**src/rtl/sb_motor_arbiter.sv**
```systemverilog
// Motor pin arbiter: line follower / turn engine / hold requester with dead time and turn watchdog.
// Optional SB_MOTOR_BRAKE_EN: drive both ground pins high in DEAD, HOLD and FAULT (active brake).
module sb_motor_arbiter #(
    parameter int unsigned DEADTIME_CYC = 2500,
    parameter int unsigned TIMEOUT_CYC  = 25000000,
    parameter int unsigned CNT_W        = 25
) (
    input  logic       clk_50,
    input  logic       reset,
    input  logic       lf_l_motor,
    input  logic       lf_r_motor,
    input  logic       turn_req,
    input  logic       turn_l_motor,
    input  logic       turn_r_motor,
    input  logic       turn_gndl,
    input  logic       turn_gndr,
    input  logic       turn_done,
    output logic       turn_grant,
    input  logic       hold_req,
    output logic       hold_grant,
    output logic       l_motor,
    output logic       r_motor,
    output logic       gndl,
    output logic       gndr,
    output logic [1:0] owner,
    output logic       fault
);

    typedef enum logic [2:0] {
        ST_DEAD  = 3'd0,
        ST_LF    = 3'd1,
        ST_TURN  = 3'd2,
        ST_HOLD  = 3'd3,
        ST_FAULT = 3'd4
    } state_t;

    localparam logic [CNT_W-1:0] DEAD_LAST = CNT_W'(DEADTIME_CYC - 1);
    localparam logic [CNT_W-1:0] TO_LAST   = CNT_W'(TIMEOUT_CYC - 1);
    localparam logic [CNT_W-1:0] CNT_MAX   = '1;

`ifdef SB_MOTOR_BRAKE_EN
    localparam logic BRAKE = 1'b1;
`else
    localparam logic BRAKE = 1'b0;
`endif

    state_t           state, state_nx;
    state_t           target, target_nx;
    state_t           dead_tgt;
    logic [CNT_W-1:0] cnt, cnt_nx, cnt_inc;

    logic       l_nx, r_nx, gl_nx, gr_nx;
    logic       tg_nx, hg_nx, fault_nx;
    logic [1:0] owner_nx;

    // State, pending target and shared dead-time/watchdog counter
    always_ff @(posedge clk_50 or posedge reset) begin
        if (reset) begin
            state  <= ST_DEAD;
            target <= ST_LF;
            cnt    <= '0;
        end else begin
            state  <= state_nx;
            target <= target_nx;
            cnt    <= cnt_nx;
        end
    end

    // Next-state, target and counter logic
    always_comb begin
        state_nx  = state;
        target_nx = target;
        cnt_nx    = cnt;
        dead_tgt  = target;
        cnt_inc   = (cnt == CNT_MAX) ? cnt : cnt + CNT_W'(1);

        case (state)
            ST_DEAD: begin
                // Hold may steal a pending turn without restarting the dead time
                if (target == ST_TURN && hold_req)
                    dead_tgt = ST_HOLD;
                else if (target == ST_TURN && !turn_req)
                    dead_tgt = ST_LF;
                else if (target == ST_HOLD && !hold_req)
                    dead_tgt = ST_LF;

                if (cnt >= DEAD_LAST) begin
                    // A hold deferred during a turn is honoured here
                    if (dead_tgt == ST_LF && hold_req)
                        state_nx = ST_HOLD;
                    else
                        state_nx = dead_tgt;
                    target_nx = ST_LF;
                    cnt_nx    = '0;
                end else begin
                    target_nx = dead_tgt;
                    cnt_nx    = cnt_inc;
                end
            end
            ST_LF: begin
                if (hold_req) begin
                    target_nx = ST_HOLD;
                    state_nx  = ST_DEAD;
                    cnt_nx    = '0;
                end else if (turn_req) begin
                    target_nx = ST_TURN;
                    state_nx  = ST_DEAD;
                    cnt_nx    = '0;
                end
            end
            ST_TURN: begin
                if (turn_done || !turn_req) begin
                    target_nx = ST_LF;
                    state_nx  = ST_DEAD;
                    cnt_nx    = '0;
                end else if (cnt >= TO_LAST) begin
                    state_nx = ST_FAULT;
                end else begin
                    cnt_nx = cnt_inc;
                end
            end
            ST_HOLD: begin
                if (!hold_req) begin
                    target_nx = turn_req ? ST_TURN : ST_LF;
                    state_nx  = ST_DEAD;
                    cnt_nx    = '0;
                end
            end
            ST_FAULT: begin
                state_nx = ST_FAULT;
            end
            default: begin
                state_nx = ST_FAULT;
            end
        endcase
    end

    // Output values for the state being entered, so grants track state exactly
    always_comb begin
        l_nx     = 1'b0;
        r_nx     = 1'b0;
        gl_nx    = 1'b0;
        gr_nx    = 1'b0;
        tg_nx    = 1'b0;
        hg_nx    = 1'b0;
        fault_nx = 1'b0;
        owner_nx = 2'd0;

        case (state_nx)
            ST_LF: begin
                l_nx     = lf_l_motor;
                r_nx     = lf_r_motor;
                owner_nx = 2'd1;
            end
            ST_TURN: begin
                l_nx     = turn_l_motor;
                r_nx     = turn_r_motor;
                gl_nx    = turn_gndl;
                gr_nx    = turn_gndr;
                tg_nx    = 1'b1;
                owner_nx = 2'd2;
            end
            ST_HOLD: begin
                gl_nx    = BRAKE;
                gr_nx    = BRAKE;
                hg_nx    = 1'b1;
                owner_nx = 2'd3;
            end
            ST_FAULT: begin
                gl_nx    = BRAKE;
                gr_nx    = BRAKE;
                fault_nx = 1'b1;
            end
            default: begin
                gl_nx = BRAKE;
                gr_nx = BRAKE;
            end
        endcase
    end

    // Registered pin drive, grants, owner and sticky fault
    always_ff @(posedge clk_50 or posedge reset) begin
        if (reset) begin
            l_motor    <= 1'b0;
            r_motor    <= 1'b0;
            gndl       <= 1'b0;
            gndr       <= 1'b0;
            turn_grant <= 1'b0;
            hold_grant <= 1'b0;
            fault      <= 1'b0;
            owner      <= 2'd0;
        end else begin
            l_motor    <= l_nx;
            r_motor    <= r_nx;
            gndl       <= gl_nx;
            gndr       <= gr_nx;
            turn_grant <= tg_nx;
            hold_grant <= hg_nx;
            fault      <= fault_nx;
            owner      <= owner_nx;
        end
    end

endmodule

```
**config.mk**
```make
export PLATFORM = ihp-sg13g2
export DESIGN_NAME = sb_motor_arbiter
export DESIGN_NICKNAME = d
export VERILOG_FILES = /design/src/rtl/sb_motor_arbiter.sv
export SDC_FILE = /design/constraint.sdc
export NUM_CORES = 1
export LEC_CHECK = 0
export BUFFER_PORTS_ARGS = -buffer_cell sg13g2_buf_2
export CAP_MARGIN = 10
export CORE_UTILIZATION = 47
export CTS_CLUSTER_DIAMETER = 100
export DETAILED_ROUTE_END_ITERATION = 16
export PLACE_DENSITY = 0.66
export RECOVER_POWER = 25
export SYNTH_ARGS = -nofsm -noshare
export SYNTH_HDL_FRONTEND = slang
export SYNTH_SLANG_ARGS = --single-unit
```
**constraint.sdc**
```tcl
create_clock -name clk_50 -period 2.4 [get_ports clk_50]
set_input_delay 0 -clock clk_50 [delete_from_list [all_inputs] [get_ports clk_50]]
set_output_delay 0 -clock clk_50 [all_outputs]
set_load 0.01 [all_outputs]
```
**ihp-sg13g2_excerpts/config.mk**
```make
# Excerpt of ihp-sg13g2/config.mk
# A value set with ?= is a default, which the design's own settings replace.
export DONT_USE_CELLS += \
sg13g2_lgcp_1 \
sg13g2_sighold \
sg13g2_slgcp_1 \
sg13g2_dfrbp_2
export IO_PLACER_V ?= Metal2
export IO_PLACER_H ?= Metal3
export CORE_MARGIN ?= 17.5
export PLACE_DENSITY ?= 0.65
export MIN_ROUTING_LAYER    ?= Metal2
export MAX_ROUTING_LAYER    ?= Metal5
```
**ihp-sg13g2_excerpts/tech.lef**
```lef
# Excerpt of ihp-sg13g2/lef/sg13g2_tech.lef
LAYER Metal1
  TYPE ROUTING ;
  DIRECTION HORIZONTAL ;
  PITCH 0.42 ;
  WIDTH 0.16 ;
END Metal1
LAYER Metal2
  TYPE ROUTING ;
  DIRECTION VERTICAL ;
  PITCH 0.48 ;
  WIDTH 0.20 ;
END Metal2
LAYER Metal3
  TYPE ROUTING ;
  DIRECTION HORIZONTAL ;
  PITCH 0.42 ;
  WIDTH 0.20 ;
END Metal3
LAYER Metal4
  TYPE ROUTING ;
  DIRECTION VERTICAL ;
  PITCH 0.48 ;
  WIDTH 0.20 ;
END Metal4
LAYER Metal5
  TYPE ROUTING ;
  DIRECTION HORIZONTAL ;
  PITCH 0.42 ;
  WIDTH 0.20 ;
END Metal5
# Excerpt of ihp-sg13g2/lef/sg13g2_stdcell.lef
SITE CoreSite
  CLASS CORE ;
  SIZE 0.48 BY 3.78 ;
END CoreSite
```
**ihp-sg13g2_excerpts/setRC.tcl**
```tcl
# Excerpt of ihp-sg13g2/setRC.tcl
# kohm/um and pF/um, for estimates until the routed wires are extracted.
set_layer_rc -layer Metal2 -resistance 2.53519E-03 -capacitance 1.69121E-04
set_layer_rc -layer Metal3 -resistance 1.54329E-03 -capacitance 1.82832E-04
set_layer_rc -layer Metal4 -resistance 6.31424E-04 -capacitance 1.66454E-04
set_layer_rc -layer Metal5 -resistance 6.84051E-04 -capacitance 8.57431E-05
set_wire_rc -signal -resistance 2.07259E-03 -capacitance 1.73072E-04
set_wire_rc -clock -resistance 2.48603E-03 -capacitance 1.44812E-04
```
**ihp-sg13g2_excerpts/cells.lib**
```liberty
/* Parts of the Liberty data used for synthesis and timing (excerpt, values as in the source). It
   holds, for a selection of cell families, the type with the most total area after synthesis of the
   first run. Some cells of the worst setup path after layout of the first run are included. Delay
   tables are given for some arcs of that path, cut to the rows and columns near its slews and
   loads. Everything else is left out. */
/* ihp-sg13g2/lib/sg13g2_stdcell_typ_1p20V_25C.lib */
library (sg13g2_stdcell_typ_1p20V_25C) {
  delay_model : table_lookup;
  capacitive_load_unit (1,pf);
  leakage_power_unit : "1pW";
  time_unit : "1ns";
  voltage_unit : "1V";
  nom_temperature : 25;
  nom_voltage : 1.2;
  operating_conditions (sg13g2_stdcell_typ_1p20V_25C) {
    process : 1;
    temperature : 25;
    voltage : 1.2;
  }
  lu_table_template (TIMING_DELAY_7x7ds1) {
    variable_1 : input_net_transition;
    variable_2 : total_output_net_capacitance;
  }
  cell (sg13g2_a21oi_1) {
    area : 9.072;
    cell_leakage_power : 114.477;
    pin (Y) {
      direction : "output";
      function : "!((A1*A2)+B1)";
    }
    pin (A1) {
      direction : "input";
      capacitance : 0.00301392;
    }
    pin (A2) {
      direction : "input";
      capacitance : 0.00304949;
    }
    pin (B1) {
      direction : "input";
      capacitance : 0.00287829;
    }
  }
  cell (sg13g2_and3_1) {
    area : 12.7008;
    pin (X) {
      direction : "output";
      function : "(A*B*C)";
      timing () {
        related_pin : "B";
        timing_sense : positive_unate;
        timing_type : combinational;
        cell_fall (TIMING_DELAY_7x7ds1) {
          index_1 ("0.0966, 0.174");
          index_2 ("0.039, 0.0648, 0.108");
          values ( \
            "0.196473, 0.254147, 0.350312", \
            "0.222501, 0.280332, 0.376346" \
          );
        }
      }
    }
    pin (A) {
      direction : "input";
      capacitance : 0.00253572;
    }
    pin (B) {
      direction : "input";
      capacitance : 0.00251441;
    }
    pin (C) {
      direction : "input";
      capacitance : 0.00252248;
    }
  }
  cell (sg13g2_dfrbpq_1) {
    area : 48.9888;
    cell_leakage_power : 510.516;
    pin (Q) {
      direction : "output";
      function : "IQ";
      timing () {
        related_pin : "CLK";
        timing_sense : non_unate;
        timing_type : rising_edge;
        cell_rise (TIMING_DELAY_7x7ds1) {
          index_1 ("0.0186, 0.0966");
          index_2 ("0.001, 0.0234");
          values ( \
            "0.156312, 0.221556", \
            "0.193883, 0.259702" \
          );
        }
      }
    }
    pin (CLK) {
      direction : "input";
      capacitance : 0.00276968;
    }
    pin (D) {
      direction : "input";
      capacitance : 0.00141962;
    }
    pin (RESET_B) {
      direction : "input";
      capacitance : 0.00508666;
    }
    ff (IQ,IQN) {
      clear : "RESET_B'";
      clocked_on : "CLK";
      next_state : "D";
    }
  }
  cell (sg13g2_dlygate4sd3_1) {
    area : 16.3296;
    pin (X) {
      direction : "output";
      function : "A";
      timing () {
        related_pin : "A";
        timing_sense : positive_unate;
        timing_type : combinational;
        cell_fall (TIMING_DELAY_7x7ds1) {
          index_1 ("0.0186, 0.0966");
          index_2 ("0.001, 0.0234, 0.039");
          values ( \
            "0.35893, 0.437052, 0.476526", \
            "0.402075, 0.480173, 0.51913" \
          );
        }
      }
    }
    pin (A) {
      direction : "input";
      capacitance : 0.00150175;
    }
  }
  cell (sg13g2_nand3_1) {
    area : 9.072;
    pin (Y) {
      direction : "output";
      function : "!(A*B*C)";
      timing () {
        related_pin : "C";
        timing_sense : negative_unate;
        timing_type : combinational;
        cell_rise (TIMING_DELAY_7x7ds1) {
          index_1 ("0.0966, 0.174");
          index_2 ("0.001, 0.0234");
          values ( \
            "0.0617536, 0.139592", \
            "0.0792797, 0.175198" \
          );
        }
      }
    }
    pin (A) {
      direction : "input";
      capacitance : 0.00287977;
    }
    pin (B) {
      direction : "input";
      capacitance : 0.00300949;
    }
    pin (C) {
      direction : "input";
      capacitance : 0.00297917;
    }
  }
  cell (sg13g2_o21ai_1) {
    area : 9.072;
    cell_leakage_power : 126.64;
    pin (Y) {
      direction : "output";
      function : "!((A1+A2)*B1)";
    }
    pin (A1) {
      direction : "input";
      capacitance : 0.00337155;
    }
    pin (A2) {
      direction : "input";
      capacitance : 0.0033406;
    }
    pin (B1) {
      direction : "input";
      capacitance : 0.00320963;
    }
  }
}
```
## Cells and area after synthesis of the first run, for the excerpt's cell types

Cells by type:

| library cell | count | area of all instances (um^2) |
|---|---|---|
| dfrbpq_1 | 40 | 1959.6 |
| a21oi_1 | 30 | 272.2 |
| o21ai_1 | 30 | 272.2 |
| nand3_1 | 14 | 127.0 |
| and3_1 | 6 | 76.2 |
| types not in the excerpt (23) | 155 | 1462.4 |
| total | 275 | 4169.5 |

## Cell delays on the worst setup path of the routed design of the first run

Extracted parasitics: loads include the wires, and delays are computed at the effective capacitance, not at the whole load.

- Path kind: flip-flop to flip-flop
- Launch clock arrival: 0.2241 ns

Arc by arc:

| library cell | timing arc | transitions | input wire delay (ns) | slew at the input (ns) | output load (pF) | cell delay (ns) | output arrival (ns) |
|---|---|---|---|---|---|---|---|
| dfrbpq_1 | CLK -> Q | rise -> rise | 0.0000 | 0.0434 | 0.0098 | 0.1938 | 0.4179 |
| buf_1 | A -> X | rise -> rise | 0.0001 | 0.0492 | 0.0322 | 0.1530 | 0.5711 |
| nand3_1 | A -> Y | rise -> fall | 0.0003 | 0.1368 | 0.0087 | 0.1320 | 0.7035 |
| nor4_1 | C -> Y | fall -> rise | 0.0001 | 0.1081 | 0.0077 | 0.2043 | 0.9079 |
| o21ai_1 | B1 -> Y | rise -> fall | 0.0001 | 0.1871 | 0.0121 | 0.1325 | 1.0405 |
| and3_1 | B -> X | fall -> fall | 0.0001 | 0.1072 | 0.0395 | 0.2008 | 1.2414 |
| nor3_1 | A -> Y | fall -> rise | 0.0002 | 0.1284 | 0.0264 | 0.3378 | 1.5794 |
| inv_1 | A -> Y | rise -> fall | 0.0002 | 0.3534 | 0.0187 | 0.1785 | 1.7580 |
| nand3_1 | C -> Y | fall -> rise | 0.0002 | 0.1421 | 0.0037 | 0.0829 | 1.8411 |
| a21oi_1 | A2 -> Y | rise -> fall | 0.0000 | 0.0581 | 0.0032 | 0.0678 | 1.9090 |
| dlygate4sd3_1 | A -> X | fall -> fall | 0.0000 | 0.0462 | 0.0046 | 0.3868 | 2.2958 |

- Arrival time: 2.2958 ns
- Required time: 2.5086 ns
- Setup slack: 0.2128 ns

==> results.sh, run 1 <==
export IMPL_antenna_found_initial=0
export IMPL_drv_slew=0
export IMPL_setup_viol=0
export IMPL_synth_fp_nets=286
export IMPL_area_growth_pct=9.70
export IMPL_avgViaCountPerCell=6.57
export IMPL_num_fill_cells=496
export IMPL_utilization_pct=53.9
export IMPL_drive_above_1_share_pct=10.2
export IMPL_clkLatencyLatePin_ps=220
export IMPL_final_nets=327
export IMPL_p_leak_nw=262
export IMPL_clk_pin_slew_worst_paths_ps=40
export IMPL_maxCapViolations=0
export IMPL_syn_inst=275
export IMPL_num_rows=24
export IMPL_antenna_cells=0
export IMPL_holdWs_ps=60.4
export IMPL_nWellTaps=0
export IMPL_grt_overflow_total=0
export IMPL_irDropWorstVdd_mv=2.20
export IMPL_core_um2=8490
export IMPL_initialDrtViolationCount=84
export IMPL_htreeDepth=3
export IMPL_synth_seq_cells=40
export IMPL_place_area_um2=4350
export IMPL_syn_area_um2=4170
export IMPL_critPathMaxFanout=8
export IMPL_slew_headroom_pct=83.8
export IMPL_yosys_warnings=1
export IMPL_syn_avg_cell_area_um2=15.2
export IMPL_pin_count=20
export IMPL_critPathLaunchType="flop"
export IMPL_setup_tns_ps=0
export IMPL_status="completed"
export IMPL_cts_setup_buffers=0
export IMPL_port_buffers=19
export IMPL_hold_class="in2reg"
export IMPL_rsz0062_at_grt="no"
export IMPL_post_drt_wl_per_cell_um=23.0
export IMPL_fin_crit_ps=2190
export IMPL_tightest_slew_ps=406
export IMPL_dr_pass1_iters=4
export IMPL_grt_pass1_vias=2033
export IMPL_ant_nets=0
export IMPL_dieHeight_um=129
export IMPL_grt_pass1_wl_mm=11.9
export IMPL_drc=0
export IMPL_routed_wl_mm=7.23
export IMPL_cts_tree="built"
export IMPL_fmax_mhz=457
export IMPL_required_ps=2510
export IMPL_powerDensity_nw_per_um2=309
export IMPL_seq_area_frac_synth_pct=47.0
export IMPL_dp_hpwl_mm=5.40
export IMPL_fin_crit_sh_pct=91.1
export IMPL_synth_main_ff_cell="dfrbpq_1"
export IMPL_final_common_cell="dfrbpq_1"
export IMPL_clk_root_buffer_cell="buf_4"
export IMPL_clockBufferDepth=2
export IMPL_routed_via_count=2063
export IMPL_cts_buffers=9
export IMPL_place_gp_congestion=0.466
export IMPL_arrival_ps=2300
export IMPL_critPathKind="reg2reg"
export IMPL_post_route_cell_area_um2=4570
export IMPL_start_util_pct=49.1
export IMPL_final_cell_mix="dfrbpq_1, a21oi_1, o21ai_1"
export IMPL_clock_sinks=40
export IMPL_drv_fanout=0
export IMPL_hold_violations=0
export IMPL_cp_end_kind="flop"
export IMPL_grt_usage_pct=6.39
export IMPL_fp_dieW_um=129
export IMPL_dieArea_um2=16700
export IMPL_grt_max_degree=9
export IMPL_clock_skew_ps=5.10
export IMPL_synth_distinct_cells=28
-- metrics by stage --
stage / power [mW] / std cells / setup slack, ps
6_report: 1.41 / 314 / 213
5_1_grt: 1.47 / 314 / 29.5
4_1_cts: 1.42 / 314 / 252
3_5_place_dp: 1.13 / 299 / 484
3_3_place_gp: 1.13 / 299 / 530
2_1_floorplan: 1.10 / 275 / 746
-- final cells by class --
| class | count | area (µm²) | area share, % |
|---|---|---|---|
| multi-input combinational | 209 | 2020 | 44.1 |
| inverter | 16 | 87.1 | 1.90 |
| clock buffer | 9 | 131 | 2.86 |
| sequential | 40 | 1960 | 42.8 |
| timing repair buffer | 40 | 379 | 8.29 |
-- path summary, 6_finish.rpt --
| path | from | to | slack [ps] | cells after the start |
|---|---|---|---|---|
| max | cnt[13]$_DFFE_PP0P_ | r_motor$_DFF_PP0_ | 210 | 10 |
| min | turn_req | target[1]$_DFFE_PP0P_ | 60 | 4 |
| min in group asynchronous | reset | cnt[4]$_DFFE_PP0P_ | 130 | 2 |
| min reg2reg | target[1]$_DFFE_PP0P_ | target[1]$_DFFE_PP0P_ | 320 | 1 |
| max reg2reg | cnt[13]$_DFFE_PP0P_ | r_motor$_DFF_PP0_ | 210 | 10 |
| max in group asynchronous | reset | cnt[20]$_DFFE_PP0P_ | 1710 | 4 |
-- sequential cells by signal, summed over array words and instances (netlist names) --
register and flops:
r_motor 1, cnt 25, fault 1, owner 2
l_motor 1, turn_grant 1, state 3, gndl 1
hold_grant 1, gndr 1, target 3
-- critical path, cell delays in order (launching register included) --
cell,delay [ps]
dfrbpq_1,190
buf_1,150
nand3_1,130
nor4_1,200
o21ai_1,130
and3_1,200
nor3_1,340
inv_1,180
nand3_1,80
a21oi_1,70
dlygate4sd3_1,390
-- routing by layer --
layer | GRT usage (%) | routed length, µm | vias up
Metal5 | 0 | 0 | -
Metal4 | 0 | 182 | 0
Metal3 | 10.4 | 3160 | 43
Metal2 | 15.7 | 3890 | 938
Metal1 | - | - | 1082
-- cell families after synthesis --
logic type	count (synthesis)	share of synthesized area (%)
and+or+nand+nor	124	27.6
AOI/OAI and AO/OA	85	20.8
DFF	40	47.0
buffers and inverters	26	4.61
-- power breakdown --
group          total, mW  switching (mW)  internal [mW]
registers           1.01          0.0391          0.974
logic              0.115          0.0549         0.0605
clock network      0.283           0.146          0.137
-- what timing repair did --
item | in CTS | in global routing
resized for setup | 0 | 0
hold endpoints to repair | 4 | 0
hold buffers | 6 | 0
-- Yosys cell counts, types with 2 or more instances --
| master | instances | area share (%) |
|---|---|---|
| a21oi_1 | 30 | 6.5 |
| a221oi_1 | 3 | 1.0 |
| and2_1 | 14 | 3.0 |
| or2_1 | 3 | 0.65 |
| nand3_1 | 14 | 3.0 |
| a21o_1 | 21 | 6.4 |
| o21ai_1 | 30 | 6.5 |
| nand2b_1 | 9 | 2.0 |
| nand3b_1 | 3 | 0.91 |
| buf_1 | 8 | 1.4 |
| nor4_1 | 6 | 1.6 |
| buf_8 | 2 | 1.1 |
| nand4_1 | 4 | 1.0 |
| nor2_1 | 15 | 2.6 |
| nor2b_1 | 4 | 0.87 |
| dfrbpq_1 | 40 | 47 |
| inv_1 | 16 | 2.1 |
| nand2_1 | 25 | 4.4 |
| and3_1 | 6 | 1.8 |
| nor3_1 | 12 | 2.6 |
| and4_1 | 3 | 1.0 |
Power figures use the tool's default switching activity.
==> run 2: changes to the inputs <==
ABC_AREA = 1   (was default)
GPL_ROUTABILITY_DRIVEN = 1   (was default)
PLACE_DENSITY = 0.67   (was 0.66)
==> run 2 against run 1 <==
Effect of this change:
- critical path depth rose by 3
- clock-buffer cell count did not move
- sequential cell count did not move
- final area shrank 1.2%
- largest cell class is now sequential cells
- worst hold slack got worse by 36 ps
- largest power group unchanged
- highest routed layer is now Metal5
- setup slack better by 83 ps
- final cell count rose by 8.3%
- total power shrank 11%
- clock skew hardly changed
- routed wire length is 9.0% lower
- non-clock buffer count down 3
- synthesized area shrank 1.7%
==> results.sh, run 2 <==
export IMPL_status="completed"
export IMPL_p_switching_mw=0.189
export IMPL_cp_slowest_cell="nand4_1"
export IMPL_critPathKind="reg2reg"
export IMPL_path_buf_inv=1
export IMPL_final_common_cell="nand2_1"
export IMPL_antenna_cells=0
export IMPL_cts_buffers=9
export IMPL_avgViaCountPerCell=5.77
export IMPL_rsz0062_at_grt="no"
export IMPL_nWellTaps=0
export IMPL_setup_tns_ps=0
export IMPL_place_area_um2=4290
export IMPL_drc=0
export IMPL_setup_viol=0
export IMPL_fp_dieW_um=128
export IMPL_synth_top_cell_by_area="dfrbpq_1"
export IMPL_critPathLaunchType="flop"
export IMPL_p_leak_nw=261
export IMPL_place_gp_congestion=0.436
export IMPL_tightest_slew_ps=412
export IMPL_post_route_cell_area_um2=4520
export IMPL_syn_avg_cell_area_um2=13.7
export IMPL_fin_crit_ps=2100
export IMPL_cts_tree="built"
export IMPL_core_um2=8400
export IMPL_htreeDepth=3
export IMPL_drv_fanout=0
export IMPL_ff2ff_path_depth=13
export IMPL_clk_root_buffer_cell="buf_4"
export IMPL_dr_pass1_iters=4
export IMPL_cp_top_family="simple AND/OR/NAND/NOR gates"
export IMPL_p_comb_share_pct=5.3
export IMPL_switching_share_pct=15.1
export IMPL_regToRegSetupSlack_ps=300
export IMPL_syn_area_um2=4100
export IMPL_critPathMaxStageDelay_ps=260
export IMPL_grt_max_degree=9
export IMPL_power_share_clock_pct=22.2
export IMPL_timing_rr_end="cnt[16]$_DFFE_PP0P_"
export IMPL_antenna_found_initial=0
export IMPL_yosys_warnings=1
export IMPL_syn_inst=299
export IMPL_ant_nets=0
export IMPL_clk_pin_slew_worst_paths_ps=40
export IMPL_powerDensity_nw_per_um2=278
export IMPL_dp_hpwl_mm=5.02
export IMPL_grt_pass1_vias=2060
export IMPL_arrival_ps=2200
export IMPL_initialDrtViolationCount=125
export IMPL_grt_pass1_wl_mm=11.1
export IMPL_area_growth_pct=10.3
export IMPL_num_rows=24
export IMPL_hold_class="in2reg"
export IMPL_port_buffers=19
export IMPL_clockBufferDepth=2
export IMPL_maxCapViolations=0
export IMPL_hold_violations=0
export IMPL_critPathMaxFanout=8
export IMPL_dieHeight_um=128
export IMPL_fmax_mhz=475
export IMPL_required_ps=2490
export IMPL_clkLatencyLatePin_ps=230
export IMPL_fin_crit_sh_pct=87.7
export IMPL_synth_area_leaders="dfrbpq_1, nand2_1, o21ai_1"
export IMPL_synth_most_common_cell="nand2_1"
export IMPL_pin_count=20
export IMPL_seqPwrFrac_pct=72.5
export IMPL_clock_sinks=40
export IMPL_clock_skew_ps=5.19
export IMPL_post_drt_wl_per_cell_um=19.4
export IMPL_drv_slew=0
export IMPL_path_depth=13
export IMPL_synth_fp_nets=310
export IMPL_slew_headroom_pct=83.6
export IMPL_p_total_mw=1.25
export IMPL_irDropWorstVdd_mv=5.55
export IMPL_r2r_start="cnt[0]$_DFFE_PP0P_"
export IMPL_largest_reg_flops=25
export IMPL_final_cell_mix="nand2_1, inv_1, dfrbpq_1"
export IMPL_grt_overflow_total=0
export IMPL_synth_common_cells="nand2_1, inv_1, dfrbpq_1"
export IMPL_cp_startpoint="cnt[0]$_DFFE_PP0P_"
export IMPL_synth_main_ff_cell="dfrbpq_1"
export IMPL_path_cells="nand2_1, nor3_2, nand4_1, nor3_2, nand3_1, nor3_2, nand2_2, nor2_2, nand2_2, buf_1, nand2_1, nand2_1, o21ai_1"
export IMPL_synth_distinct_cells=22
export IMPL_start_util_pct=48.7
export IMPL_seq_area_frac_synth_pct=47.8
export IMPL_synth_seq_cells=40
export IMPL_cp_end_kind="flop"
export IMPL_dieArea_um2=16500
export IMPL_reg_top3="cnt: 25 flops, state: 3 flops, target: 3 flops"
export IMPL_synth_top_area_share_pct=47.8
export IMPL_routed_via_count=1963
export IMPL_p_int_mw=1.06
export IMPL_regMostFlops="cnt"
export IMPL_routed_wl_mm=6.58
export IMPL_grt_usage_pct=5.99
export IMPL_final_nets=353
export IMPL_drive_above_1_share_pct=11.2
export IMPL_timing_critical_path_to="cnt[16]$_DFFE_PP0P_"
## run 2: changes by cell type in the layout (fill, tap and decap cells not counted), sizes merged, moves of 8 or more
cell	delta
a21o	-21
a21oi	-21
and2	-14
inv	+29
nand2	+60
nand3	+8
xnor2	+10
## run 2: logic make-up after synthesis
family,share of synthesized area (%)
compound gates,9.57
xor+xnor,3.54
buf+inv,7.71
flops,47.8
simple gates,31.4
## run 2: area by class of cell
cell class,instances,area [µm²]
Sequential cell,40,1960
Timing Repair Buffer,37,357
Inverter,45,249
Fill cell,490,3890
Clock buffer,9,131
Multi-Input combinational cell,209,1820
## run 2: stage by stage
step                      util (%)  instances  hold slack [ps]  setup WS (ps)
after floorplan                  -        299             90.1            707
after global placement        51.0        325              154            408
after detailed placement      51.0        325              161            323
after global routing          53.8        340             27.2           37.9
after CTS                     53.8        340             15.9            299
final                         53.8        340             24.2            296
## run 2: how the worst min path moves through the flow
stage	slack (ps)	start	depth (start not counted)	to
2_1_floorplan	90	turn_gndl	1	gndl$_DFF_PP0_
3_3_place_gp	150	turn_gndr	2	gndr$_DFF_PP0_
3_5_place_dp	160	turn_gndr	2	gndr$_DFF_PP0_
4_1_cts	20	hold_req	4	target[0]$_DFFE_PP1P_
5_1_grt	30	hold_req	4	target[0]$_DFFE_PP1P_
6_report	20	hold_req	4	target[0]$_DFFE_PP1P_
## run 2: power by group through the flow
stage | logic, mW | registers, mW | clock network, mW
floorplan | 0.0460 | 0.916 | 0
global placement | 0.0623 | 0.918 | 0
detailed placement | 0.0621 | 0.918 | 0
CTS | 0.0667 | 0.909 | 0.288
global route | 0.0750 | 0.910 | 0.311
finish | 0.0665 | 0.909 | 0.278
## run 2: tightest hold or removal path, cell delays in order
cell and delay, ps:
buf_2 60, a22oi_1 60, nand3_1 50, o21ai_1 40
## run 2: layer usage
metal	wire length [µm]	track usage [%]	vias up
Metal5	12	0	-
Metal4	60	0	4
Metal3	2970	9.52	23
Metal2	3540	15.1	860
Metal1	-	-	1076
## run 2: timing repair
action | CTS | global route
setup buffers | 0 | 0
hold endpoints to repair | 4 | 0
resized for setup | 0 | 0
hold buffers | 6 | 0
